File: src/rtl/serial_adder_ctrl.sv
// serial_adder_ctrl: bit-serial WIDTH-bit adder sequencing one full-adder cell LSB first.
module serial_adder_ctrl #(
    parameter int WIDTH = 8
) (
    input  logic             clk,
    input  logic             rst,
    input  logic             start,
    input  logic [WIDTH-1:0] a,
    input  logic [WIDTH-1:0] b,
    input  logic             cin,
    output logic             busy,
    output logic             done,
    output logic [WIDTH-1:0] sum,
    output logic             cout
);
    localparam int CW = $clog2(WIDTH) + 1;
    localparam logic [CW-1:0] LAST = CW'(WIDTH - 1);
    typedef enum logic [1:0] {IDLE, RUN, DONE} state_t;
    state_t           state_q;
    logic [WIDTH-1:0] a_sh_q, b_sh_q, s_sh_q, sum_q;
    logic [CW-1:0]    cnt_q;
    logic             carry_q, busy_q, done_q, cout_q;
    logic             s_d, c_d;
    logic [WIDTH:0]   sh_cat;
    logic [WIDTH-1:0] s_sh_d;
    always_comb begin
        s_d    = a_sh_q[0] ^ b_sh_q[0] ^ carry_q;
        c_d    = (a_sh_q[0] & b_sh_q[0]) | (carry_q & (a_sh_q[0] ^ b_sh_q[0]));
        sh_cat = {s_d, s_sh_q};
        s_sh_d = sh_cat[WIDTH:1];
    end
    always_ff @(posedge clk) begin
        if (rst) begin
            state_q <= IDLE;
            a_sh_q  <= '0;
            b_sh_q  <= '0;
            s_sh_q  <= '0;
            sum_q   <= '0;
            cnt_q   <= '0;
            carry_q <= 1'b0;
            busy_q  <= 1'b0;
            done_q  <= 1'b0;
            cout_q  <= 1'b0;
        end else begin
            case (state_q)
                IDLE: if (start) begin
                    a_sh_q  <= a;
                    b_sh_q  <= b;
                    carry_q <= cin;
                    cnt_q   <= '0;
                    busy_q  <= 1'b1;
                    state_q <= RUN;
                end
                RUN: begin
                    carry_q <= c_d;
                    s_sh_q  <= s_sh_d;
                    a_sh_q  <= a_sh_q >> 1;
                    b_sh_q  <= b_sh_q >> 1;
                    cnt_q   <= cnt_q + 1'b1;
                    if (cnt_q == LAST) begin
                        sum_q   <= s_sh_d;
                        cout_q  <= c_d;
                        busy_q  <= 1'b0;
                        done_q  <= 1'b1;
                        state_q <= DONE;
                    end
                end
                DONE: begin
                    done_q  <= 1'b0;
                    state_q <= IDLE;
                end
                default: state_q <= IDLE;
            endcase
        end
    end
    assign busy = busy_q;
    assign done = done_q;
    assign sum  = sum_q;
    assign cout = cout_q;
endmodule

File: config.mk
export PLATFORM = ihp-sg13g2
export DESIGN_NAME = serial_adder_ctrl
export DESIGN_NICKNAME = d
export VERILOG_FILES = /design/src/rtl/serial_adder_ctrl.sv
export SDC_FILE = /design/constraint.sdc
export NUM_CORES = 1
export LEC_CHECK = 0
export ABC_AREA = 1
export BUFFER_PORTS_ARGS = -buffer_cell sg13g2_buf_4
export CAP_MARGIN = 10
export CORE_MARGIN = 24
export CORE_UTILIZATION = 45
export CTS_BUF_LIST = sg13g2_buf_4 sg13g2_buf_8 sg13g2_buf_16
export DETAILED_ROUTE_END_ITERATION = 8
export GPL_TIMING_DRIVEN = 0
export PLACE_DENSITY = 0.75
export SKIP_CTS_REPAIR_TIMING = 1
export SYNTH_ARGS = -nofsm -noshare
export SYNTH_HDL_FRONTEND = slang
export SYNTH_SLANG_ARGS = --single-unit
File: constraint.sdc
create_clock -name clk -period 1 [get_ports clk]
set_input_delay 0.1 -clock clk [delete_from_list [all_inputs] [get_ports clk]]
set_output_delay 0.1 -clock clk [all_outputs]
set_load 0.02 [all_outputs]
; Yosys cells after proc, flatten, opt, wreduce, memory -nomap -nowiden
; Index checks and enable logic that the tools add are counted.
[classes]
n_addsub = 1
eq_ne = 5
n_mux = 16
bitwise = 5
n_reduce_logical = 8
[op_table]
columns = cell, n
row1 = 8-bit case mux with 2 select lines, 2
row2 = 8-bit two-way mux, 2
row3 = 4-bit case mux with 2 select lines, 1
row4 = 2-bit AND reduction, 4
row5 = 1-bit case mux with 2 select lines, 3
row6 = 4-bit by 1-bit adder with 4-bit output (second input constant), 1
row7 = 4-bit by 3-bit equality test with 1-bit output (second input constant), 1
row8 = 1-bit two-way mux, 4
row9 = 2-bit two-way mux, 2
row10 = 4-bit two-way mux, 1
row11 = 2-bit inequality test (second input constant), 2
row12 = 2-bit case mux with 2 select lines, 1
row13 = 2-bit nonzero test, 2
row14 = 3-bit AND reduction, 1
row15 = 1-bit AND, 2
row16 = 2-bit by 1-bit equality test with 1-bit output (second input constant), 1
row17 = 2-bit equality test (second input constant), 1
row18 = 2-bit zero test, 1
row19 = 1-bit XOR, 2
row20 = 1-bit bitwise OR, 1
[word_totals]
reg_bits = 42
word_cells = 45

; Longest topological paths before layout
; Gate-level depths: netlist of run 1.
[logic_depth]
word_depth = 4
mapped_depth = 8

; Worst setup path after synthesis of run 1
; No wires, ideal clock.
[synth_timing]
path_kind = register to register
startpoint = register state_q[0]
endpoint = register sum_q[7] (netlist: sum[7])
arrival_time_ps = 668
required_time_ps = 875
setup_slack_ps = 207
path_stages_with_launch = 9
path_buffers = 2
synth_period_minus_slack_ps = 793
path_cell_list = dfrbpq_1 > inv_2 > nor2_2 > buf_8 > nand2_2 > buf_4 > inv_2 > nor2_1 > nor3_2
[synth_via]
elab_chain_len = 2
[synth_rtl]
columns = element, line
row1 = start: declaration, 19  ; state_t state_q;
row2 = start signal: assignment, 34  ; state_q <= IDLE;
row3 = start signal: assignment, 52  ; state_q <= RUN;
row4 = start signal: assignment, 65  ; state_q <= DONE;
row5 = 2-bit by 1-bit equality test with 1-bit output, 45  ; case (state_q)
row6 = 2-bit AND reduction (no line), -
row7 = end signal: assignment, 61  ; sum_q <= s_sh_d;
row8 = end: declaration, 20  ; logic [WIDTH-1:0] a_sh_q, b_sh_q, s_sh_q, sum_q;
; No other way between the ends.
; A chain may end at the register's enable or synchronous reset.

; Worst setup path after layout of run 1
; Ends and elaborated chain as after synthesis.

==> impl_metrics.ini, run 1 <==
[die]
core_region_area_mm2 = 0.007345
pin_count = 31
nWellTaps = 0
die_y_um = 136.6
start_util = 0.4805
die_area_mm2 = 0.01865
num_rows = 22
die_x_um = 136.6

[sta]
min_period_ns = 0.9487
slew_headroom = 0.9211
max_freq_mhz = 1054
hold_viol = 0
fin_setup_tns_ns = 0
period_share = 0.9487
drv_fanout = 0
fin_skew_ns = 0.004071
drv_slew = 0
worstMarginPinSlew_ns = 0.1978
setup_viol = 0

[logic_synthesis]
ys_seq_area_frac = 0.5692
synth.top_cell.area_share = 0.5692
netlist_area_mm2 = 0.003529
syn_area_per_cell_um2 = 16.41
ys_top_cells_by_area = dfrbpq_1 57%, a21oi_1 13%, o21ai_1 9.0%
synth_cell_types = 22
syn_inst = 215
synth_seq_cells = 41
yosys_warnings = 1
yosys.area.top_type = dfrbpq_1

[worst_setup_path]
regToRegSetupSlack_ns = 0.05
endpoint_kind = register
r2r_cells = 9
worstPathRequired_ns = 1.11
startpoint_type = register
crit_fanout = 8
crit_arrival_ns = 1.05
crit_type = reg -> reg

[cts]
htreeDepth = 3
cts_tree = built
cts_root_buf = buf_4
cts.sink_count = 41
cts_buffers = 9
clkTransAtPathRegs_ns = 0.05
clk_path_buf_depth = 2
clk_latency_ns = 0.23

[global_route]
grt_overflow = 0
grt_pass1_wl_um = 10400
antenna_found_initial = 0
grt_use_total = 0.05220
grt_pass1_vias = 1698
grt_max_degree = 9

[cells_and_area]
drive_gt1_frac = 0.2267
fillers = 380
design_area_mm2 = 0.004697
diodes = 0
fin_nets = 337
area_growth_pct = 33.11

[power]
cellLeakagePower_nw = 194.1
p_per_area_mw_per_mm2 = 747.3
power.total_mw = 3.510
ir_drop_v = 0.005231

[drt]
drt_iter0_markers = 116
wl_per_cell_um = 20.77
first_pass_iters = 4
totalWireLength_um = 6687
vias = 1642
drc = 0
ant_nets = 0
vias_per_cell = 5.099

[min_path]
hold_depth = 3
hp-class = in -> reg

[placement]
dp_hpwl_um = 4902
dpl_cell_area_mm2 = 0.004342
io_buffers = 29
gp_congestion = 0.4815

[status]
run_status = complete, no violations

[flow_run]
cap_violations = 0
## synth_stat cells, drive strengths merged
| library cell | n |
|---|---|
| o21ai | 35 |
| nor2b | 15 |
| xnor2 | 2 |
| nand3 | 1 |
| nand2 | 12 |
| inv | 27 |
| buf | 14 |
| nor2 | 12 |
| a21oi | 50 |
| nand2b | 1 |
| nor3 | 2 |
| a22oi | 2 |
| tiehi | 1 |
| dfrbpq | 41 |
## logic make-up (layout without fill, tap and decap cells)
family          Yosys count  after routing  share of synthesized area
compound gates           87             87                     0.2262
simple gates             43             43                     0.1054
flops                    41             41                     0.5692
buf+inv                  41            108                    0.08895
xor+xnor                  2              2                   0.008226
other cells               1             41                   0.002057
## power by group
| group | switching [mW] | internal [mW] | total [mW] |
|---|---|---|---|
| registers | 0.0473 | 2.34 | 2.39 |
| logic | 0.198 | 0.174 | 0.373 |
| clock network | 0.394 | 0.352 | 0.746 |
## worst paths after layout
path | from | endpoint
worst max register to register | state_q[0]$_SDFFE_PP0P_ | sum[7]$_SDFFE_PP0P_
worst min register to register | sum[3]$_SDFFE_PP0P_ | sum[3]$_SDFFE_PP0P_
worst min-delay path | a[7] | a_sh_q[7]$_SDFFE_PP0P_
worst max-delay path | state_q[0]$_SDFFE_PP0P_ | sum[7]$_SDFFE_PP0P_
## flip-flops by register name, summed over array words and instances, names as in the netlist
name and flops:
carry_q 1, a_sh_q 8, b_sh_q 8, sum 8
s_sh_q 7, cnt_q 4, state_q 2, done 1
busy 1, cout 1
## routing by layer
metal	share of wire	GRT usage	wire length, um
Metal4	0.028	0	190
Metal5	0	0	0
Metal3	0.45	0.08797	3027
Metal2	0.52	0.1249	3469
## worst max-delay path: stages (launching register included)
cell and delay (ns):
dfrbpq_2 0.21, inv_4 0.03, nor2_2 0.08, buf_8 0.10, nand2_2 0.08, buf_8 0.10
buf_16 0.07, inv_2 0.02, nor2_1 0.04, nor3_2 0.08
## per-stage QoR
step / hold WS [ns] / cells / util / setup slack [ns]
2_1_floorplan: 0.2230 / 255 / - / 0.2071
3_3_place_gp: 0.2770 / 284 / 0.5773 / 0.1209
3_5_place_dp: 0.2409 / 298 / 0.5912 / -0.2338
4_1_cts: -0.007621 / 314 / 0.6141 / -0.2621
5_1_grt: 0.04516 / 322 / 0.6396 / -0.01204
6_report: 0.05731 / 322 / 0.6396 / 0.05127
## placed cells by master, fill, tap and decap left out, drive strengths merged
cell type / n
buf: 73
a21oi: 50
tiehi: 41
dfrbpq: 41
o21ai: 35
inv: 34
nor2b: 15
nor2: 12
nand2: 12
a22oi: 2
xnor2: 2
nor3: 2
nand2b: 1
nand3: 1
dlygate4sd3: 1
## layout make-up
type / count / area [um^2] / area share
buffer: 13 / 147.0 / 0.03129
sequential: 41 / 2010 / 0.4280
timing repair buffer: 52 / 704.0 / 0.1499
multi-input combinational: 132 / 1214 / 0.2584
inverter: 27 / 156.0 / 0.03322
tie: 41 / 297.6 / 0.06334
clock buffer: 9 / 130.6 / 0.02781
clock inverter: 7 / 38.10 / 0.008111
No activity file was read; power rests on OpenSTA's default activity.
==> run 2: changes to the inputs <==
- PLACE_DENSITY: 0.75 -> 0.65
==> run 2 against run 1 <==
Against the previous run:
- clock power is 2% lower
- maximum frequency shrank 1.0%
- worst setup slack worse by 0.010 ns
- cell area is 0.42% lower
- wire length is 0.73% lower
- clock-buffer cell count unchanged
- via count decreased by 3.0%
- core utilization down 0.27 points
- combinational power decreased by 2%
- critical path type unchanged
- critical endpoint is now a_sh_q[2]$_SDFFE_PP0P_
- largest cell class unchanged
- largest power group unchanged
==> impl_metrics.ini, run 2 (synthesized netlist as in run 1, its figures left out) <==
[sta]
hold_viol = 0
period_share = 0.9587
rsz0062_at_grt = true
max_freq_mhz = 1043
fin_skew_ns = 0.006447
fin_ws_ns = 0.04131
drv_slew = 0
drv_fanout = 0
worstMarginPinSlew_ns = 0.1913
min_period_ns = 0.9587
slew_headroom = 0.9237
setup_viol = 0

[cells_and_area]
design_area_mm2 = 0.004678
drive_gt1_frac = 0.2320
fillers = 417
utilization = 0.6369
area_growth_pct = 32.54
final_cell_mix = 48 x a21oi_1, 46 x buf_4, 41 x tiehi
fin_nets = 334
diodes = 0
final_common_cell = a21oi_1

[worst_setup_path]
r2r-start = state_q[0]$_SDFFE_PP0P_
r2r-end = a_sh_q[2]$_SDFFE_PP0P_
regToRegSetupSlack_ns = 0.04
path_cells = inv_4 -> nor2_2 -> buf_8 -> buf_2 -> buf_4 -> nor2b_1 -> a21oi_1 -> a21oi_1
crit_fanout = 8
crit_arrival_ns = 1.06
cp_slowest_cell = dfrbpq_2
slowest_delay_ns = 0.20
worstPathRequired_ns = 1.10
startpoint_type = register
endpoint_kind = register
crit_type = reg -> reg
critical_path.most_common_cell = a21oi_1
r2r_cells = 8

[placement]
io_buffers = 29
gp_congestion = 0.4685
dpl_cell_area_mm2 = 0.004342
dp_hpwl_um = 5112
dp_slack_ns = -0.2632

[die]
pin_count = 31
core_region_area_mm2 = 0.007345
die_y_um = 136.6
num_rows = 22
start_util = 0.4805
nWellTaps = 0
die_x_um = 136.6
die_area_mm2 = 0.01865

[min_path]
holdPathEnd = b_sh_q[7]$_SDFFE_PP0P_
hp-class = in -> reg
min-delay-start = b[7]
hold_depth = 3

[drt]
wl_per_cell_um = 20.81
drt_iter0_markers = 56
first_pass_iters = 4
totalWireLength_um = 6638
vias = 1592
drc = 0
ant_nets = 0
vias_per_cell = 4.991

[global_route]
grt_pass1_vias = 1698
grt_use_total = 0.05182
grt_overflow = 0
grt_pass1_wl_um = 10480
antenna_found_initial = 0
grt_max_degree = 9

[power]
pwr-share-seq = 0.685
switching_share = 0.1783
ir_drop_v = 0.005469
power.internal_mw = 2.866
p_per_area_mw_per_mm2 = 745.6
cellLeakagePower_nw = 188.2
p_sw_uw = 621.8
clkPwrFrac = 0.210
p_comb_frac = 0.105

[cts]
clkTransAtPathRegs_ns = 0.05
cts.sink_count = 41
htreeDepth = 3
cts_tree = built
cts_buffers = 9
clk_path_buf_depth = 2
clk_latency_ns = 0.23
cts_root_buf = buf_4

[status]
run_status = complete, no violations

[flow_run]
cap_violations = 0
==> run 2: cell count changes in the layout (fill, tap and decap cells not counted), moves of 2 or more <==
cell    previous run  this run
buf_1             14        10
buf_4             43        46
nor2_1             9         7
nor2_2             3         5
==> run 2: worst max-delay path by stage <==
stage	start	endpoint	slack (ns)	depth (start not counted)
2_1_floorplan	state_q[0]$_SDFFE_PP0P_	sum[7]$_SDFFE_PP0P_	0.21	8
6_report	state_q[0]$_SDFFE_PP0P_	a_sh_q[2]$_SDFFE_PP0P_	0.04	8
4_1_cts	state_q[0]$_SDFFE_PP0P_	cout$_SDFFE_PP0P_	-0.28	10
3_5_place_dp	state_q[0]$_SDFFE_PP0P_	b_sh_q[4]$_SDFFE_PP0P_	-0.26	9
5_1_grt	state_q[0]$_SDFFE_PP0P_	cout$_SDFFE_PP0P_	-0.02	9
3_3_place_gp	state_q[0]$_SDFFE_PP0P_	a_sh_q[2]$_SDFFE_PP0P_	0.12	7
==> run 2: cell type report <==
class / instances / area, um^2 / share of cell area
flip-flops and latches: 41 / 2010 / 0.4298
multi-input cells: 132 / 1212 / 0.2591
repair buffers: 49 / 685.8 / 0.1466
tie cells: 41 / 297.6 / 0.06362
inverters: 27 / 156.0 / 0.03336
plain buffers: 13 / 147.0 / 0.03142
clock buffers: 9 / 130.6 / 0.02793
clock inverters: 7 / 38.10 / 0.008146
==> run 2: metal layers <==
metal	wire [um]	vias up	track usage
Metal1	-	902	-
Metal2	3677	684	0.1274
Metal3	2951	6	0.08465
Metal4	9	0	0
Metal5	0	-	0
==> run 2: worst max-delay path: cells and delay by family, from the launching register on <==
kind | cells | cell delay [ns]
AOI/OAI and AO/OA | 2 | 0.15
and+or+nand+nor | 2 | 0.13
DFF | 1 | 0.20
buffers and inverters | 4 | 0.35
==> run 2: power groups by stage <==
stage | logic (mW) | registers (mW) | clock network, mW
floorplan | 0.217 | 2.41 | 0
global placement | 0.309 | 2.41 | 0
detailed placement | 0.333 | 2.42 | 0
CTS | 0.334 | 2.39 | 0.758
global route | 0.410 | 2.40 | 0.822
finish | 0.366 | 2.39 | 0.731
==> run 2: through the flow <==
| step | hold WS, ns | setup TNS, ns | power [mW] | instances |
|---|---|---|---|---|
| 6_report | 0.06440 | 0 | 3.488 | 319 |
| 3_3_place_gp | 0.2780 | 0 | 2.723 | 284 |
| 4_1_cts | 0.006348 | -6.761 | 3.481 | 314 |
| 2_1_floorplan | 0.2230 | 0 | 2.623 | 255 |
| 5_1_grt | 0.05814 | -0.04762 | 3.627 | 319 |
| 3_5_place_dp | 0.2453 | -6.225 | 2.750 | 298 |
